## config.mk

```make
export PLATFORM = ihp-sg13g2
export DESIGN_NAME = uart_periph
export DESIGN_NICKNAME = d
export VERILOG_FILES = /design/src/rtl/uart_periph.sv
export SDC_FILE = /design/constraint.sdc
export NUM_CORES = 1
export LEC_CHECK = 0
export ABC_AREA = 1
export BUFFER_PORTS_ARGS = -buffer_cell sg13g2_buf_2
export CORE_MARGIN = 22
export CORE_UTILIZATION = 53
export CTS_BUF_LIST = sg13g2_buf_8
export CTS_CLUSTER_DIAMETER = 100
export DETAILED_ROUTE_END_ITERATION = 16
export PLACE_DENSITY = 0.71
export SLEW_MARGIN = 20
export SYNTH_ARGS = -nofsm -noshare
export SYNTH_HDL_FRONTEND = slang
export SYNTH_SLANG_ARGS = --single-unit
```

## constraint.sdc

```tcl
create_clock -name clk -period 1.4 [get_ports clk]
set_input_delay 0 -clock clk [delete_from_list [all_inputs] [get_ports clk]]
set_output_delay 0 -clock clk [all_outputs]
set_load 0.05 [all_outputs]
```

## src/rtl/uart_periph.sv

```systemverilog
// uart_periph: memory-mapped 8N1 UART with a TX shifter, an RX sampler with a
// one-byte holding register, and a STATUS register. Read data is registered.
`timescale 1ns/1ps
module uart_periph #(
  parameter int CLK_FREQ = 25000000,
  parameter int BAUD     = 115200
) (
  input  logic       clk,
  input  logic       rst,
  input  logic       cs,
  input  logic       we,
  input  logic [7:0] addr,
  input  logic [7:0] data_in,
  output logic [7:0] data_out,
  output logic       irq,
  output logic       tx,
  input  logic       rx
);
  localparam int CPB = CLK_FREQ / BAUD;
  localparam int CW  = $clog2(CPB);
  localparam logic [CW-1:0] BIT_LAST  = CW'(CPB - 1);
  localparam logic [CW-1:0] HALF_LAST = CW'(CPB / 2 - 1);

  typedef enum logic [1:0] {TX_IDLE, TX_START, TX_DATA, TX_STOP} tx_state_t;
  typedef enum logic [2:0] {RX_IDLE, RX_START, RX_DATA, RX_STOP, RX_WAIT} rx_state_t;

  tx_state_t     tx_state_q, tx_state_d;
  logic [CW-1:0] tx_cnt_q, tx_cnt_d;
  logic [2:0]    tx_bit_q, tx_bit_d;
  logic [7:0]    tx_shift_q, tx_shift_d;
  logic          tx_q, tx_d;

  rx_state_t     rx_state_q, rx_state_d;
  logic [CW-1:0] rx_cnt_q, rx_cnt_d;
  logic [2:0]    rx_bit_q, rx_bit_d;
  logic [7:0]    rx_shift_q, rx_shift_d;
  logic          rx_s1_q, rx_s2_q;
  logic [7:0]    rx_hold_q, rx_hold_d;
  logic          rx_ready_q, rx_ready_d;
  logic          overrun_q, overrun_d;
  logic          ferr_q, ferr_d;
  logic [7:0]    data_out_q, data_out_d;

  logic wr_data, rd_data, wr_stat, tx_ready, tx_bit_end, tx_accept;
  logic byte_done, frame_err;

  assign wr_data    = cs & we & (addr == 8'h00);
  assign rd_data    = cs & ~we & (addr == 8'h00);
  assign wr_stat    = cs & we & (addr == 8'h01);
  assign tx_ready   = (tx_state_q == TX_IDLE);
  assign tx_bit_end = (tx_cnt_q == BIT_LAST);
  // The last cycle of a stop bit also accepts a write so frames can run back to back.
  assign tx_accept  = wr_data & (tx_ready | ((tx_state_q == TX_STOP) & tx_bit_end));

  // TX next state: walk start, 8 data bits LSB first, stop; load on an accepted write.
  always_comb begin
    tx_state_d = tx_state_q;
    tx_cnt_d   = tx_cnt_q + CW'(1);
    tx_bit_d   = tx_bit_q;
    tx_shift_d = tx_shift_q;
    tx_d       = tx_q;
    case (tx_state_q)
      TX_IDLE: begin
        tx_cnt_d = '0;
        tx_d     = 1'b1;
      end
      TX_START: if (tx_bit_end) begin
        tx_cnt_d   = '0;
        tx_bit_d   = 3'd0;
        tx_state_d = TX_DATA;
        tx_d       = tx_shift_q[0];
      end
      TX_DATA: if (tx_bit_end) begin
        tx_cnt_d = '0;
        if (tx_bit_q == 3'd7) begin
          tx_state_d = TX_STOP;
          tx_d       = 1'b1;
        end else begin
          tx_bit_d   = tx_bit_q + 3'd1;
          tx_shift_d = tx_shift_q >> 1;
          tx_d       = tx_shift_q[1];
        end
      end
      TX_STOP: if (tx_bit_end) begin
        tx_cnt_d   = '0;
        tx_state_d = TX_IDLE;
        tx_d       = 1'b1;
      end
      default: tx_state_d = TX_IDLE;
    endcase
    if (tx_accept) begin
      tx_state_d = TX_START;
      tx_cnt_d   = '0;
      tx_bit_d   = 3'd0;
      tx_shift_d = data_in;
      tx_d       = 1'b0;
    end
  end

  // RX next state: qualify the start bit at mid-bit, then sample each bit centre.
  always_comb begin
    rx_state_d = rx_state_q;
    rx_cnt_d   = rx_cnt_q + CW'(1);
    rx_bit_d   = rx_bit_q;
    rx_shift_d = rx_shift_q;
    byte_done  = 1'b0;
    frame_err  = 1'b0;
    case (rx_state_q)
      RX_IDLE: begin
        rx_cnt_d = '0;
        if (!rx_s2_q) rx_state_d = RX_START;
      end
      RX_START: if (rx_cnt_q == HALF_LAST) begin
        rx_cnt_d   = '0;
        rx_bit_d   = 3'd0;
        rx_state_d = rx_s2_q ? RX_IDLE : RX_DATA;
      end
      RX_DATA: if (rx_cnt_q == BIT_LAST) begin
        rx_cnt_d   = '0;
        rx_shift_d = {rx_s2_q, rx_shift_q[7:1]};
        if (rx_bit_q == 3'd7) rx_state_d = RX_STOP;
        else                  rx_bit_d   = rx_bit_q + 3'd1;
      end
      RX_STOP: if (rx_cnt_q == BIT_LAST) begin
        rx_cnt_d = '0;
        if (rx_s2_q) begin
          byte_done  = 1'b1;
          rx_state_d = RX_IDLE;
        end else begin
          frame_err  = 1'b1;
          rx_state_d = RX_WAIT;
        end
      end
      RX_WAIT: begin
        rx_cnt_d = '0;
        if (rx_s2_q) rx_state_d = RX_IDLE;
      end
      default: rx_state_d = RX_IDLE;
    endcase
  end

  // Status flags, holding register and registered read mux; setting beats clearing.
  always_comb begin
    rx_hold_d  = byte_done ? rx_shift_q : rx_hold_q;
    rx_ready_d = byte_done ? 1'b1 : (rd_data ? 1'b0 : rx_ready_q);
    overrun_d  = (byte_done & rx_ready_q & ~rd_data) ? 1'b1 : (wr_stat ? 1'b0 : overrun_q);
    ferr_d     = frame_err ? 1'b1 : (wr_stat ? 1'b0 : ferr_q);
    data_out_d = data_out_q;
    if (cs && !we) begin
      case (addr)
        8'h00:   data_out_d = rx_hold_q;
        8'h01:   data_out_d = {4'b0000, ferr_q, overrun_q, rx_ready_q, tx_ready};
        default: data_out_d = 8'h00;
      endcase
    end
  end

  // Control state, synchronizer and read data with asynchronous reset.
  always_ff @(posedge clk or posedge rst) begin
    if (rst) begin
      tx_state_q <= TX_IDLE;
      tx_cnt_q   <= '0;
      tx_bit_q   <= 3'd0;
      tx_q       <= 1'b1;
      rx_state_q <= RX_IDLE;
      rx_cnt_q   <= '0;
      rx_bit_q   <= 3'd0;
      rx_s1_q    <= 1'b1;
      rx_s2_q    <= 1'b1;
      rx_ready_q <= 1'b0;
      overrun_q  <= 1'b0;
      ferr_q     <= 1'b0;
      data_out_q <= 8'h00;
    end else begin
      tx_state_q <= tx_state_d;
      tx_cnt_q   <= tx_cnt_d;
      tx_bit_q   <= tx_bit_d;
      tx_q       <= tx_d;
      rx_state_q <= rx_state_d;
      rx_cnt_q   <= rx_cnt_d;
      rx_bit_q   <= rx_bit_d;
      rx_s1_q    <= rx;
      rx_s2_q    <= rx_s1_q;
      rx_ready_q <= rx_ready_d;
      overrun_q  <= overrun_d;
      ferr_q     <= ferr_d;
      data_out_q <= data_out_d;
    end
  end

  // Shift and holding registers carry only data and need no reset.
  always_ff @(posedge clk) begin
    tx_shift_q <= tx_shift_d;
    rx_shift_q <= rx_shift_d;
    rx_hold_q  <= rx_hold_d;
  end

  assign data_out = data_out_q;
  assign irq      = rx_ready_q;
  assign tx       = tx_q;
endmodule

```

==> impl_metrics.tcl, run 1 <==
set metrics [dict create \
    required_ps 1510 \
    clock-sinks 65 \
    io_buffers 30 \
    grt_start_max_net_pins 17 \
    cellPowerDensity_nw_per_um2 650 \
    antenna_cells 0 \
    first_pass_iters 4 \
    taps 0 \
    arrival_ps 1260 \
    clkLatencyLatePin_ps 230 \
    drt_wl_total_um 8580 \
    fin_crit_ps 1150 \
    syn-instance-count 381 \
    drv_cap 0 \
    grt_overflow 0 \
    grt_pass1_wl_um 14400 \
    gp_congestion 0.515 \
    drv_slew 0 \
    synth_cell_types 26 \
    start_util_pct 54.5 \
    cts_tree "built" \
    hold_viol_final 0 \
    grt_pass1_vias 2526 \
    drtIter0Drc 141 \
    hold_buffers 2 \
    drv_fanout 1 \
    status "complete, but fails checks" \
    hold_path_class "primary input to flip-flop" \
    path_class "flip-flop to flip-flop" \
    finalCritPeriodShare_pct 82.1 \
    layout_commonest_cell "nand2_1" \
    h-tree-depth 4 \
    layout_common_cells "89 x nand2_1, 65 x inv_1, 65 x dfrbpq_1" \
    synth_seq_area_share_pct 54.7 \
    hold_ws_ps 26.5 \
    routed_via_density 5.27 \
    p_leak_nw 273 \
    clk_path_buf_depth 2 \
    nFillCells 558 \
    core_region_area_sq_um 10700 \
    ys_ff_latch 65 \
    skew_ps 6.62 \
    failed_checks "fanout limit" \
    path_clk_slew_ps 30 \
    die_h_um 149 \
    drive_gt1_share_pct 16.6 \
    row_count 27 \
    finalSetupTns_ps 0 \
    io_pins 31 \
    cp-start-kind "flip-flop" \
    vias 2533 \
    grt_usage_pct 5.79 \
    slew_headroom_pct 90.8 \
    syn_to_final_growth_pct 17.9 \
    end_kind "flip-flop" \
    cts_setup_buffers 0 \
    clock.fmax_ghz 0.870 \
    fp.dieW_um 149 \
    ys_warn_count 1 \
    synthesis.area_sq_um 5820 \
    antenna_found_initial 0 \
    dp_hpwl_um 6620 \
    cts_resized 0 \
    ant_nets 0 \
    worst_slew_pin_slew_ps 230 \
    drc 0 \
    syn_avg_cell_area_sq_um 15.3 \
    rsz0062_at_grt "no" \
    cp_max_fo 7 \
    post_drt_wl_per_cell_um 17.8 \
    nNetsFinal 489 \
    vdd_drop_max_mv 4.82 \
    dieArea_sq_um 22100 \
    numCtsBuffers 17 \
    cts-root-buf "buf_8" \
    finalSetupViolations 0 \
]
## layout make-up
| cell class | instances | area, sq um | area share [%] |
|---|---|---|---|
| multi-input combinational | 258 | 2300 | 33.5 |
| tie | 24 | 174 | 2.54 |
| clock inverter | 15 | 81.6 | 1.19 |
| clock buffer | 17 | 401 | 5.85 |
| sequential | 65 | 3180 | 46.4 |
| inverter | 54 | 301 | 4.39 |
| timing repair buffer | 48 | 421 | 6.14 |
## critical path, cell delays in order (launching register included)
cell	delay, ps
dfrbpq_1	190
nand2_1	110
o21ai_1	230
inv_2	120
nand2_2	90
buf_1	130
nand3_1	100
nand2_1	50
## layer usage
| layer | wire length, um | global-route usage, % | up-vias | share of wire (%) |
|---|---|---|---|---|
| Metal4 | 159 | 0 | 0 | 1.9 |
| Metal1 | - | - | 1416 | - |
| Metal2 | 4530 | 14.7 | 1084 | 53 |
| Metal5 | 0 | 0 | - | 0 |
| Metal3 | 3890 | 9.19 | 33 | 45 |
## state kept, by name, indices dropped and copies added, names as in the netlist
signal / flops
data_out: 8
ferr_q: 1
irq: 1
overrun_q: 1
rx_bit_q: 3
rx_cnt_q: 8
rx_hold_q: 8
rx_s1_q: 1
rx_s2_q: 1
rx_shift_q: 8
rx_state_q: 3
tx: 1
tx_bit_q: 3
tx_cnt_q: 8
tx_shift_q: 8
tx_state_q: 2
## per-stage QoR
step | worst slack (ps) | power, mW | area (sq um) | util (%) | instances
2_1_floorplan | 415 | 2.92 | 5990 | - | 404
3_3_place_gp | 314 | 3.01 | 6340 | 59.4 | 447
3_5_place_dp | 271 | 3.02 | 6340 | 59.4 | 447
4_1_cts | 257 | 4.48 | 6860 | 64.2 | 481
5_1_grt | 120 | 4.63 | 6860 | 64.2 | 481
6_report | 251 | 4.46 | 6860 | 64.2 | 481
## report_power, final
group / switching, mW / internal, mW
clock: 0.539 / 0.913
combinational: 0.240 / 0.144
sequential: 0.0438 / 2.58
total: 0.822 / 3.63
## cell families (layout without fill, tap and decap cells)
kind of cell,Yosys count,after routing,synth area share [%]
XOR/XNOR,6,6,1.50
multiplexers,7,7,2.18
flip-flops,65,65,54.7
buffers and inverters,57,134,5.71
AND/OR/NAND/NOR,207,207,29.7
other,1,24,0.125
AO/OA/AOI/OAI,38,38,6.05
## synth_stat cells, drive strengths merged
library cell,instances,area (sq um)
xor2,2,29.0
nor2b,7,67.1
nor3,12,116
nand3,35,318
a22oi,1,10.8
nand2,105,820
xnor2,4,58.1
a21oi,14,132
nand2b,2,18.1
and2,2,18.1
buf,3,30.8
mux2,7,127
dfrbpq,65,3180
nor2,41,334
o21ai,23,209
inv,54,301
tiehi,1,7.26
nand3b,3,38.1
## worst paths after layout
kind	startpoint	end	slack, ps	cells past startpoint
worst min register to register	rx_s1_q$_DFF_PP1_	rx_s2_q$_DFF_PP1_	190	0
min in group asynchronous	rst	rx_cnt_q[0]$_DFF_PP0_	100	2
max in group asynchronous	rst	rx_bit_q[2]$_DFFE_PP0P_	1000	3
worst max-delay path	tx_bit_q[1]$_DFFE_PP0P_	tx_shift_q[1]$_DFFE_PP_	250	7
worst max register to register	tx_bit_q[1]$_DFFE_PP0P_	tx_shift_q[1]$_DFFE_PP_	250	7
worst min-delay path	data_in[5]	tx_shift_q[5]$_DFFE_PP_	30	5
(Power assumes the default switching activity.)
==> run 2: changes to the inputs <==
==> constraint.sdc (replaced) <==
create_clock -name clk -period 1.1 [get_ports clk]
set_input_delay 0 -clock clk [delete_from_list [all_inputs] [get_ports clk]]
set_output_delay 0 -clock clk [all_outputs]
set_load 0.05 [all_outputs]
==> run 2 against run 1 <==
The flow still finishes with violations (fanout limit). Clock-buffer cell count is the same. Clock power grew 29%. Sequential power grew 28%. First-iteration DRC count shrank 3.5%. Routed wire length grew 4.0%. Die area is the same. Total power grew 29%. Cell count grew 3.7%. Cell area grew 3.5%. Fmax grew 9.7%. Global-route usage grew 0.050 points. Critical path depth grew 1. Largest power group unchanged.
==> impl_metrics.tcl, run 2 (synthesized netlist as in run 1, its figures left out) <==
set metrics [dict create \
    placedCellCount 459 \
    grt_usage_pct 5.84 \
    clk_path_buf_depth 2 \
    drtIter0Drc 136 \
    drive_gt1_share_pct 21.0 \
    io_buffers 30 \
    grt_overflow 0 \
    core_region_area_sq_um 10700 \
    drt_wl_total_um 8920 \
    p_total_mw 5.76 \
    ant_nets 0 \
    fin_crit_ps 1050 \
    routed_via_density 5.15 \
    row_count 27 \
    antenna_found_initial 0 \
    worst_slew_pin_slew_ps 232 \
    syn_to_final_growth_pct 22.0 \
    finalCritPeriodShare_pct 95.3 \
    cp_max_fo 7 \
    drv_cap 0 \
    grt_pass1_vias 2618 \
    taps 0 \
    clock-sinks 65 \
    place_area_sq_um 6490 \
    antenna_cells 0 \
    crit_top_cell "nor2_2" \
    slew_headroom_pct 90.7 \
    status "complete, but fails checks" \
    dp_hpwl_um 6730 \
    dieArea_sq_um 22100 \
    die_h_um 149 \
    cp_slowest_cell "dfrbpq_1" \
    drc 0 \
    path_clk_slew_ps 30 \
    layout_commonest_cell "nand2_1" \
    cts-root-buf "buf_8" \
    end_kind "flip-flop" \
    grt_start_max_net_pins 17 \
    cellPowerDensity_nw_per_um2 811 \
    multiInputGateArea_sq_um 2320 \
    vdd_drop_max_mv 9.17 \
    layout_common_cells "83 x nand2_1, 63 x inv_1, 62 x dfrbpq_1" \
    nFillCells 551 \
    arrival_ps 1150 \
    clkLatencyLatePin_ps 220 \
    start_util_pct 54.5 \
    fin_area_sq_um 7100 \
    critical_path.top_delay_family "simple AND/OR/NAND/NOR gates" \
    vias 2570 \
    drv_slew 0 \
    rsz0062_at_grt "yes" \
    skew_ps 3.81 \
    cpPeakStageDelay_ps 190 \
    instances_no_fill 499 \
    cp-start-kind "flip-flop" \
    failed_checks "fanout limit" \
    nNetsFinal 507 \
    fp.dieW_um 149 \
    hold_viol_final 0 \
    h-tree-depth 4 \
    first_pass_iters 4 \
    hold_ws_ps 31.6 \
    numCtsBuffers 17 \
    grt_pass1_wl_um 14700 \
    path_class "flip-flop to flip-flop" \
    hold_path_class "primary input to flip-flop" \
    cp_num_buf_inv 1 \
    p_leak_nw 262 \
    clock.fmax_ghz 0.954 \
    finalSetupViolations 0 \
    required_ps 1210 \
    register_area_sq_um 3190 \
    cp_cell_sequence "nor2_2 > nor2b_2 > nand2_2 > inv_2 > nor2_1 > nor2_2 > nand3_1 > nand2_1" \
    cts_tree "built" \
    drv_fanout 1 \
    post_drt_wl_per_cell_um 17.9 \
    io_pins 31 \
    gp_congestion 0.520 \
]
## run 2: timing repair
item | CTS | global route
setup buffers | 0 | 6
gates resized for setup | 0 | 18
setup endpoints to repair | 0 | 28
hold buffers | 2 | 0
hold endpoints to repair | 2 | 0
## run 2: worst register-to-register path: stages, from the launching register on
cell	delay, ps
dfrbpq_1	190
nor2_2	70
nor2b_2	130
nand2_2	100
inv_2	60
nor2_1	50
nor2_2	150
nand3_1	130
nand2_1	60
## run 2: where the power goes
group | internal (mW) | switching [mW] | total, mW
combinational | 0.208 | 0.331 | 0.538
sequential | 3.29 | 0.0663 | 3.35
clock | 1.16 | 0.705 | 1.87
## run 2: worst paths after layout
| check | from | endpoint | slack, ps | cells past startpoint |
|---|---|---|---|---|
| hold reg to reg | rx_s1_q$_DFF_PP1_ | rx_s2_q$_DFF_PP1_ | 190 | 0 |
| setup reg to reg | rx_cnt_q[1]$_DFF_PP0_ | rx_bit_q[2]$_DFFE_PP0P_ | 50 | 8 |
| max in group asynchronous | rst | data_out[7]$_DFFE_PP0P_ | 640 | 4 |
| min in group asynchronous | rst | rx_state_q[0]$_DFFE_PP0P_ | 170 | 2 |
| hold / removal | data_in[4] | tx_shift_q[4]$_DFFE_PP_ | 30 | 5 |
| setup / recovery | rx_cnt_q[1]$_DFF_PP0_ | rx_bit_q[2]$_DFFE_PP0P_ | 50 | 8 |
## run 2: through the flow
stage | worst slack [ps] | utilization, % | setup TNS, ps
after floorplan | 115 | - | 0
after global placement | 52.0 | 60.8 | 0
after detailed placement | 47.9 | 60.8 | 0
after CTS | 38.5 | 65.6 | 0
after global routing | -11.9 | 66.5 | -46.2
final | 51.9 | 66.5 | 0
## run 2: metal layers
layer	vias up	wire length (um)	global-route usage (%)	part of all wire, %
Metal1	1458	-	-	-
Metal2	1089	4850	14.7	54
Metal3	23	3990	9.31	45
Metal4	0	79	0.0212	0.89
Metal5	-	0	0	0
## run 2: cell type report
| type | count | area share, % |
|---|---|---|
| clock inverter | 15 | 1.15 |
| multi-input combinational | 258 | 32.7 |
| tie | 24 | 2.45 |
| inverter | 54 | 4.29 |
| sequential | 65 | 44.9 |
| clock buffer | 17 | 5.65 |
| timing repair buffer | 66 | 8.77 |
